File: config.mk
export PLATFORM = ihp-sg13g2
export DESIGN_NAME = pc_sequencer
export DESIGN_NICKNAME = d
export VERILOG_FILES = /design/src/rtl/pc_pkg.sv /design/src/rtl/pc_sequencer.sv
export SDC_FILE = /design/constraint.sdc
export NUM_CORES = 1
export LEC_CHECK = 0
export ABC_AREA = 0
export BUFFER_PORTS_ARGS = -buffer_cell sg13g2_buf_2
export CORE_ASPECT_RATIO = 1.4
export CORE_MARGIN = 22
export CORE_UTILIZATION = 41
export DETAILED_ROUTE_END_ITERATION = 10
export GPL_ROUTABILITY_DRIVEN = 0
export PLACE_DENSITY = 0.71
export RECOVER_POWER = 50
export SLEW_MARGIN = 20
export SYNTH_ARGS = -nofsm -noshare
export SYNTH_HDL_FRONTEND = slang
export SYNTH_SLANG_ARGS = --single-unit
File: constraint.sdc
create_clock -name clk -period 1.12 [get_ports clk]
set_input_delay 0.224 -clock clk [delete_from_list [all_inputs] [get_ports clk]]
set_output_delay 0.224 -clock clk [all_outputs]
set_load 0.005 [all_outputs]
File: src/rtl/pc_pkg.sv
// Shared PC-control definitions: PC register opcodes, default addresses and sequencer states.
package pc_pkg;

  localparam logic [1:0] PC_OP_NOP    = 2'b00;
  localparam logic [1:0] PC_OP_INC    = 2'b01;
  localparam logic [1:0] PC_OP_ASSIGN = 2'b10;
  localparam logic [1:0] PC_OP_RESET  = 2'b11;

  localparam logic [31:0] RESET_PC_DEF = 32'h0000_0000;
  localparam logic [31:0] TRAP_VEC_DEF = 32'h0000_0100;

  typedef enum logic [2:0] {
    S_RESET    = 3'd0,
    S_FETCH    = 3'd1,
    S_ISSUE    = 3'd2,
    S_REDIRECT = 3'd3,
    S_TRAP     = 3'd4
  } seq_state_t;

endpackage

File: src/rtl/pc_sequencer.sv
// PC control sequencer: fetch handshake, instruction holding register, branch redirect latch.
// Optional interrupt vectoring is built when PCSEQ_IRQ_EN is defined.
//
// state      | meaning
// S_RESET    | one cycle after reset release, PC held at reset value
// S_FETCH    | imem request outstanding at pc_i, waiting for imem_ack
// S_ISSUE    | fetched word held for decode until instr_ready
// S_REDIRECT | load PC with the latched branch target
// S_TRAP     | load PC with TRAP_VEC, pulse intVec/irq_ack
module pc_sequencer
  import pc_pkg::*;
#(
  parameter logic [31:0] RESET_PC = RESET_PC_DEF,
  parameter logic [31:0] TRAP_VEC = TRAP_VEC_DEF
) (
  input  logic        clk,
  input  logic        rst_n,
  input  logic [31:0] pc_i,
  output logic [31:0] nextPC,
  output logic [1:0]  nextPCop,
  output logic        intVec,
  output logic        imem_req,
  output logic [31:0] imem_addr,
  input  logic        imem_ack,
  input  logic [31:0] imem_rdata,
  output logic        instr_valid,
  input  logic        instr_ready,
  output logic [31:0] instr,
  output logic [31:0] instr_pc,
  input  logic        branch_valid,
  input  logic [31:0] branch_target,
  input  logic        irq,
  output logic        irq_ack,
  output logic [31:0] epc
);

  seq_state_t  state_q, state_d;
  logic [31:0] instr_q, instr_pc_q, redirect_q, epc_q;
  logic        pending_q;
  logic        redirect_now;
  logic        unused_cfg;

  // A branch landing in the same cycle as the ack must also drop the fetched word.
  assign redirect_now = pending_q | branch_valid;

  always_comb begin
    state_d = state_q;
    case (state_q)
      S_RESET: state_d = S_FETCH;
      S_FETCH: begin
        if (imem_ack) begin
          if (redirect_now) state_d = S_REDIRECT;
`ifdef PCSEQ_IRQ_EN
          else if (irq) state_d = S_TRAP;
`endif
          else state_d = S_ISSUE;
        end
      end
      S_ISSUE: begin
        if (branch_valid) state_d = S_REDIRECT;
        else if (instr_ready) state_d = S_FETCH;
      end
      S_REDIRECT: state_d = S_FETCH;
      S_TRAP:     state_d = S_FETCH;
      default:    state_d = S_RESET;
    endcase
  end

  always_ff @(posedge clk) begin
    if (!rst_n) begin
      state_q    <= S_RESET;
      instr_q    <= '0;
      instr_pc_q <= '0;
      redirect_q <= '0;
      pending_q  <= 1'b0;
      epc_q      <= '0;
    end else begin
      state_q <= state_d;
      if (state_q == S_FETCH && state_d == S_ISSUE) begin
        instr_q    <= imem_rdata;
        instr_pc_q <= pc_i;
      end
      if (state_q == S_FETCH && state_d == S_TRAP) epc_q <= pc_i;
      // A new pulse overrides both an older target and the clear in S_REDIRECT.
      if (state_q != S_RESET && branch_valid) begin
        redirect_q <= {branch_target[31:2], 2'b00};
        pending_q  <= 1'b1;
      end else if (state_q == S_REDIRECT) begin
        pending_q  <= 1'b0;
      end
    end
  end

  always_comb begin
    nextPC      = '0;
    nextPCop    = PC_OP_NOP;
    intVec      = 1'b0;
    irq_ack     = 1'b0;
    imem_req    = 1'b0;
    imem_addr   = '0;
    instr_valid = 1'b0;
    instr       = instr_q;
    instr_pc    = instr_pc_q;
`ifdef PCSEQ_IRQ_EN
    epc         = epc_q;
`else
    epc         = '0;
`endif
    case (state_q)
      S_RESET: nextPCop = PC_OP_RESET;
      S_FETCH: begin
        imem_req  = 1'b1;
        imem_addr = pc_i;
      end
      S_ISSUE: begin
        instr_valid = ~branch_valid;
        if (!branch_valid && instr_ready) nextPCop = PC_OP_INC;
      end
      S_REDIRECT: begin
        nextPCop = PC_OP_ASSIGN;
        nextPC   = redirect_q;
      end
`ifdef PCSEQ_IRQ_EN
      S_TRAP: begin
        nextPCop = PC_OP_ASSIGN;
        nextPC   = TRAP_VEC;
        intVec   = 1'b1;
        irq_ack  = 1'b1;
      end
`endif
      default: ;
    endcase
    if (!rst_n) begin
      nextPC      = '0;
      nextPCop    = PC_OP_RESET;
      intVec      = 1'b0;
      irq_ack     = 1'b0;
      imem_req    = 1'b0;
      imem_addr   = '0;
      instr_valid = 1'b0;
      instr       = '0;
      instr_pc    = '0;
      epc         = '0;
    end
  end

`ifdef PCSEQ_IRQ_EN
  assign unused_cfg = ^RESET_PC;
`else
  assign unused_cfg = ^{RESET_PC, TRAP_VEC, irq, epc_q};
`endif

endmodule

==> results of run 1 <==
## cells by family (layout without fill, tap and decap cells)
| logic type | Yosys count | after routing |
|---|---|---|
| simple gates | 233 | 233 |
| mux | 94 | 94 |
| other cells | 2 | 133 |
| buf+inv | 78 | 389 |
| flops | 97 | 97 |
| compound gates | 6 | 6 |
## flip-flops by register name, indices dropped and copies added (netlist names)
register / count
state_q: 2
pending_q: 1
instr_pc_q: 32
redirect_q: 30
instr_q: 32
## final timing paths
kind | slack, ns | end | start | cells after the start
max | -0.20 | imem_addr[30] | state_q[1] | 7
min | 0.18 | instr_q[31] | imem_rdata[31] | 3
max reg2reg | -0.02 | instr_q[22] | state_q[0] | 7
min reg2reg | 0.31 | pending_q | pending_q | 2
## cell type report
cell class / count / area (um2)
sequential: 97 / 4756
fill: 1163 / 8132
inverter: 3 / 16.33
timing repair buffer: 354 / 3990
multi-input combinational: 333 / 3908
tie: 133 / 965.3
clock buffer: 17 / 749.3
clock inverter: 15 / 81.65
## critical path, delay by kind of cell (launching register included)
kind                   cells  cell delay (ns)
DFF                        1             0.20
buffers and inverters      4             0.36
and+or+nand+nor            3             0.24
## layer usage
| layer | share of wire, % | wire, um | up-vias |
|---|---|---|---|
| Metal4 | 1.2 | 271 | 0 |
| Metal3 | 44 | 10250 | 47 |
| Metal5 | 0 | 0 | - |
| Metal2 | 55 | 12940 | 1866 |
| Metal1 | - | - | 2408 |
## repair_timing
| item | 4_1_cts | 5_1_grt |
|---|---|---|
| gates resized for setup | 29 | 39 |
| gates cloned | 0 | 0 |
| endpoints found under the setup margin | 90 | 157 |
| setup buffers | 14 | 10 |
| pin swaps | 44 | 10 |
## power breakdown
part	total, mW	internal (mW)	switching, mW
logic	0.926	0.565	0.360
clock network	3.24	2.18	1.07
registers	4.90	4.87	0.0335
total	9.07	7.61	1.46
## cell usage in the layout (no fill, tap or decap)
cell / netlist / final
inv_1: 3 / 18
mux2_1: 94 / 94
nand2b_2: 0 / 1
tielo: 1 / 36
nor3_2: 1 / 2
o21ai_1: 3 / 3
dfrbpq_1: 97 / 95
and2_1: 221 / 221
buf_16: 0 / 33
and3_2: 0 / 1
tiehi: 1 / 97
dfrbpq_2: 0 / 2
nor3_1: 3 / 2
nor2b_2: 0 / 2
buf_2: 11 / 243
buf_8: 6 / 20
buf_4: 2 / 3
buf_1: 56 / 72
nand3_1: 1 / 1
nand3b_1: 1 / 1
nand2b_1: 3 / 2
a21oi_1: 3 / 3
==> summary.txt, run 1 <==
Synth
  – Yosys warning total: 1
  – Main combinational cell family by area after synthesis: simple AND/OR/NAND/NOR gates
  – Compound-gate portion of the synthesized area: less than 1%
  – Gate Count Post-Synth: 510
  – Primary FF master, synth: dfrbpq_1
  – Netlist Area Pre-Place: between 0.009 and 0.01 mm2
  – Commonest cells in the netlist: and2_1 (221), dfrbpq_1 (97), mux2_1 (94), buf_1 (56), buf_2 (11)
  – Multiplexer share of the synthesized area: 18.25%
  – Yosys cell types: 19
  – Largest cells by area after synthesis: dfrbpq_1 (51%), and2_1 (21%), mux2_1 (18%)
  – Post-synth top area share: about half
  – Post-synth top area cell: dfrbpq_1
  – Flops & latches, synth: between 90 and 100
  – Post-synthesis xor/xnor area fraction: 0%
  – Register area share after synthesis: 50.83%
  – Mapped Avg Cell Area: 18.33 um2
  – Post-synthesis simple-gate area fraction: 22.77%
  – Top-count cell post-synth: and2_1

STA
  – Final setup fails: 84
  – Final Hold Viols: 0
  – Slew Viols, Final: 0
  – FMAX: 0.7569 GHz
  – Worst setup margin: -0.2012 ns
  – Rel. slew slack: between 90% and 100%
  – RSZ-0062 raised after global routing: yes
  – Post-Route Setup TNS: -11.70 ns
  – Slew @ Worst Pin: 0.1701 ns
  – Fin crit share: 118.0%
  – Max-fanout violation count: 1
  – Final Critical Period: between 1 and 1.5 ns
  – Worst hold-check slack: 0.1829 ns
  – Worst Skew: 0.002222 ns

Worst hold path
  – Hold Path Class: in2reg

Worst setup path
  – CP Launch Type: register
  – CP max FO: 8
  – CP peak stage delay: 0.20 ns
  – CP Data Required Time: 0.90 ns
  – CP Cell Sequence: buf_8, nor2b_2, and2_1, buf_8, buf_16, and2_1, buf_2
  – WP data arrival: 1.10 ns
  – Slowest CP cell: dfrbpq_2
  – Crit end category: output port
  – Critical path class: reg2out

Clocking
  – CTS clk-pin slew, worst paths: 0.03 ns
  – Clock tree sinks: 97
  – Deepest level of the CTS H-tree: 4
  – Clock root cell: buf_8
  – Latest clock arrival within the worst-skew pair: 0.29 ns
  – Clock buffer count from CTS: 17
  – Hold_buf cts: 0
  – CTS tree: done
  – CTS Buffer Depth: 2

Finish
  – Diodes inserted: 0
  – Share of cells above drive strength 1: 32.25%
  – Synth-to-layout area growth: 54.76%
  – Non-Filler Instances: 952
  – Nets: 1041
  – Final cell area excluding filler cells: 0.01447 mm2
  – Fin util: about 64%

Floorplan
  – Core box area: 0.02260 mm2
  – Die Span Y: 222.7 um
  – Die width: 171.6 um
  – # IOs: roughly 270
  – Starting Density: 41.36%
  – Tap Cells: 0
  – Full die area: between 0.03 and 0.04 mm2
  – FP Rows: 47

GRT
  – Initial antenna violation count: 0
  – Grt total ovfl: 0
  – Global-route wire length before repair: 34210 um
  – Largest net degree at the start of global routing: 17
  – Metal4 Resource Use GR: less than 1%
  – All-Layer GR Usage: about 8.2%
  – Busiest metal layer after global routing: Metal2
  – GRT Metal2 Usage: 21.13%
  – Metal3 Resource Use GR: 12.63%
  – Vias in the first global route: 4657

Placed design
  – Dpl hpwl: approximately 19000 um
  – Count of input and output buffers: around 230
  – Pre-CTS setup slack: -0.2368 ns
  – Cells after DPL: 903
  – Cell Area, Placed: approximately 0.013 mm2

Drt
  – Via Count: 4321
  – Mean number of vias per cell: between 4 and 5
  – WL final: roughly 23000 um
  – Initial DRC Count: 123
  – Pre-antenna DRT Iters: 4
  – Final ANT Viol Nets: 0
  – DRC Markers: 0
  – Per-cell routed wire length: roughly 25 um

Outcome
  – Outcome: complete, but fails checks
  – Violated checks: max-fanout violations, negative setup slack

Job
  – Max Cap Viol: 0

Pwr
  – PD cells: 626.8 mW/mm2
  – Static Leakage: about 630 nW
  – VDD IR max: 0.01156 V
  – Final Power: 9.068 mW
Note: power is estimated with default switching activity, not from simulation.
==> inputs of run 2 (changes only) <==
--- a/config.mk
+++ b/config.mk
@@ -14,6 +14,7 @@
 export GPL_ROUTABILITY_DRIVEN = 0
 export PLACE_DENSITY = 0.71
 export RECOVER_POWER = 50
+export SKIP_CTS_REPAIR_TIMING = 1
 export SLEW_MARGIN = 20
 export SYNTH_ARGS = -nofsm -noshare
 export SYNTH_HDL_FRONTEND = slang
==> constraint.sdc (replaced) <==
create_clock -name clk -period 1.6 [get_ports clk]
set_input_delay 0.32 -clock clk [delete_from_list [all_inputs] [get_ports clk]]
set_output_delay 0.32 -clock clk [all_outputs]
set_load 0.005 [all_outputs]
==> run 2 against run 1 <==
The flow finishes with violations (max-fanout violations). Global-route usage down 0.23 points. Design area down 9.8%. Total power down 32%. Cell count down 6.3%. Core utilization down 6.3 points. Via count down 4.6%. First-iteration DRC count up 8.1%. Flip-flop and latch count unchanged. Combinational power down 45%. Clock power down 30%.
==> summary.txt, run 2 (synthesis results as in run 1) <==
Outcome
  – Outcome: complete, but fails checks
  – Violated checks: max-fanout violations

Floorplan
  – Core box area: 0.02260 mm2 (unchanged)
  – Die Span Y: 222.7 um (unchanged)
  – Tap Cells: 0 (unchanged)
  – Starting Density: 41.36% (unchanged)
  – # IOs: 268 (unchanged)
  – Die width: 171.6 um (unchanged)
  – FP Rows: 47 (unchanged)
  – Full die area: 0.03821 mm2 (unchanged)

GRT
  – Largest net degree at the start of global routing: 17 (unchanged)
  – Initial antenna violation count: 0 (unchanged)
  – Grt total ovfl: 0 (unchanged)
  – Vias in the first global route: 4609 (-1.0%)
  – All-Layer GR Usage: 7.982% (-0.23 points)
  – Global-route wire length before repair: 33130 um (-3.1%)

Pwr
  – Power share of the combinational group: 8.2% (-2.0 points)
  – Final Power: 6.209 mW (-32%)
  – Static Leakage: 673.7 nW (+6.7%)
  – Pint: 5.214 mW (-31%)
  – VDD IR max: 0.009750 V (-16%)
  – Sw Pwr: 0.9946 mW (-32%)
  – Clk network pwr share: 36.5% (+0.7 points)
  – PD cells: 475.9 mW/mm2 (-24%)
  – Reg power frac: 55.2% (+1.2 points)
  – Switch share: 16.02% (-0.086 points)

Finish
  – Diodes inserted: 0 (unchanged)
  – Multi-input gate area: 0.003886 mm2 (-0.56%)
  – Final-layout fill cell count: 1283 (+10%)
  – Nets: 981 (-5.8%)
  – Share of cells above drive strength 1: 24.78% (-7.5 points)
  – Commonest non-fill, non-tap cell in the layout: and2_1
  – Register Area: 0.004754 mm2 (about the same)
  – Fin util: 57.74% (-6.3 points)
  – Commonest non-fill, non-tap cells in the layout: and2_1 (220), buf_2 (192), tiehi (97)
  – Synth-to-layout area growth: 39.58%
  – Regs by FF count: instr_pc_q (32), instr_q (32), redirect_q (30)

Drt
  – Via Count: 4124 (-4.6%)
  – Per-cell routed wire length: 25.11 um (+1.9%)
  – Pre-antenna DRT Iters: 4 (unchanged)
  – DRC Markers: 0 (unchanged)
  – Final ANT Viol Nets: 0 (unchanged)
  – Mean number of vias per cell: 4.623 (+1.9%)
  – WL final: 22400 um (-4.5%)
  – Initial DRC Count: 133 (+8.1%)

Worst setup path
  – CP Launch Type: register
  – CP peak stage delay: 0.21 ns (about the same)
  – Most used cell, CP: buf_2
  – CP Data Required Time: 1.28 ns (+0.38 ns)
  – CP max FO: 8 (unchanged)
  – CP Cell Sequence: nor2b_2, and2_2, buf_2, buf_8, and2_1, buf_2
  – Worst r2r src: state_q[1]
  – WP data arrival: 1.14 ns (+0.04 ns)
  – Critical path class: reg2out
  – Cell depth of the worst setup path: 6 (-1)
  – Slowest CP cell: dfrbpq_2
  – FF-to-FF End: instr_pc_q[19]
  – Crit end category: output port
  – Top Family by Delay on Critical Path: simple AND/OR/NAND/NOR gates
  – WP buf/inv: 3 (-1)
  – Flop-to-flop setup slack: 0.17 ns (+0.19 ns)
  – Worst R2R Path Depth: 6 (-1)

Clocking
  – Latest clock arrival within the worst-skew pair: 0.30 ns (about the same)
  – Deepest level of the CTS H-tree: 4 (unchanged)
  – Clock buffer count from CTS: 17 (unchanged)
  – CTS tree: done
  – Clock tree sinks: 97 (unchanged)
  – Clock root cell: buf_8
  – CTS Buffer Depth: 2 (unchanged)
  – CTS clk-pin slew, worst paths: 0.03 ns (about the same)

STA
  – Final Hold Viols: 0 (unchanged)
  – Final setup fails: 0 (-100%)
  – Slew Viols, Final: 0 (unchanged)
  – Max-fanout violation count: 1 (unchanged)
  – Final Critical Period: 1.458 ns
  – Worst hold-check slack: 0.2374 ns (+0.05441 ns)
  – FMAX: 0.6861 GHz
  – Fin crit share: 91.10%
  – Slew @ Worst Pin: 0.4408 ns (+0.2707 ns)
  – RSZ-0062 raised after global routing: no
  – Worst setup margin: 0.1425 ns (+0.3437 ns)
  – Worst Skew: 0.01098 ns (+0.008754 ns)
  – Rel. slew slack: 82.42% (-11 points)
  – Post-Route Setup TNS: 0 ns (+11.70 ns)

Worst hold path
  – Hold path startpoint: imem_ack
  – Hold Path Stages: 3 (unchanged)
  – Worst Hold Endpoint: state_q[1]
  – Hold Path Class: in2reg

Placed design
  – Count of input and output buffers: 228 (unchanged)
  – Dpl hpwl: 18980 um (-2.0%)
  – Pre-CTS setup slack: 0.1793 ns (+0.4161 ns)

Job
  – Max Cap Viol: 0 (unchanged)
## run 2: layout make-up
class / count / area share [%]
flip-flops and latches: 97 / 36.43
clock inverters: 15 / 0.6258
multi-input cells: 333 / 29.79
clock buffers: 17 / 5.743
repair buffers: 294 / 19.89
tie cells: 133 / 7.398
inverters: 3 / 0.1252
## run 2: metrics by stage
stage / std cells / cell area, um2
6_report: 892 / 13050
5_1_grt: 892 / 13050
4_1_cts: 890 / 13100
3_5_place_dp: 858 / 12270
3_3_place_gp: 858 / 12270
2_1_floorplan: 641 / 10300
## run 2: worst max path at each step
stage	slack (ns)	to	startpoint
global route	0.02	imem_addr[31]	state_q[0]
floorplan	0.49	nextPCop[0]	rst_n
finish	0.14	imem_addr[31]	state_q[0]
detailed placement	0.18	imem_addr[14]	rst_n
global placement	0.19	nextPC[28]	rst_n
CTS	-0.1	imem_addr[14]	state_q[0]
## run 2: worst reg2reg max path, stage by stage, from the launching register on
cell and delay (ns):
dfrbpq_1 0.24, nand3b_1 0.17, nor3_1 0.21, buf_8 0.14
buf_4 0.12, buf_1 0.22, mux2_1 0.22
## run 2: power groups by stage
stage,sequential (mW),combinational [mW],clock (mW)
2_1_floorplan,3.45,0.326,0
3_3_place_gp,3.45,0.495,0
3_5_place_dp,3.46,0.505,0
4_1_cts,3.43,0.509,2.33
5_1_grt,3.43,0.569,2.43
6_report,3.43,0.512,2.27
## run 2: metal layers
metal / up-vias / wire (um) / global-route usage, %
Metal5: - / 0 / 0
Metal4: 0 / 248 / 0
Metal3: 28 / 10250 / 12.70
Metal2: 1809 / 11900 / 20.07
Metal1: 2287 / - / -
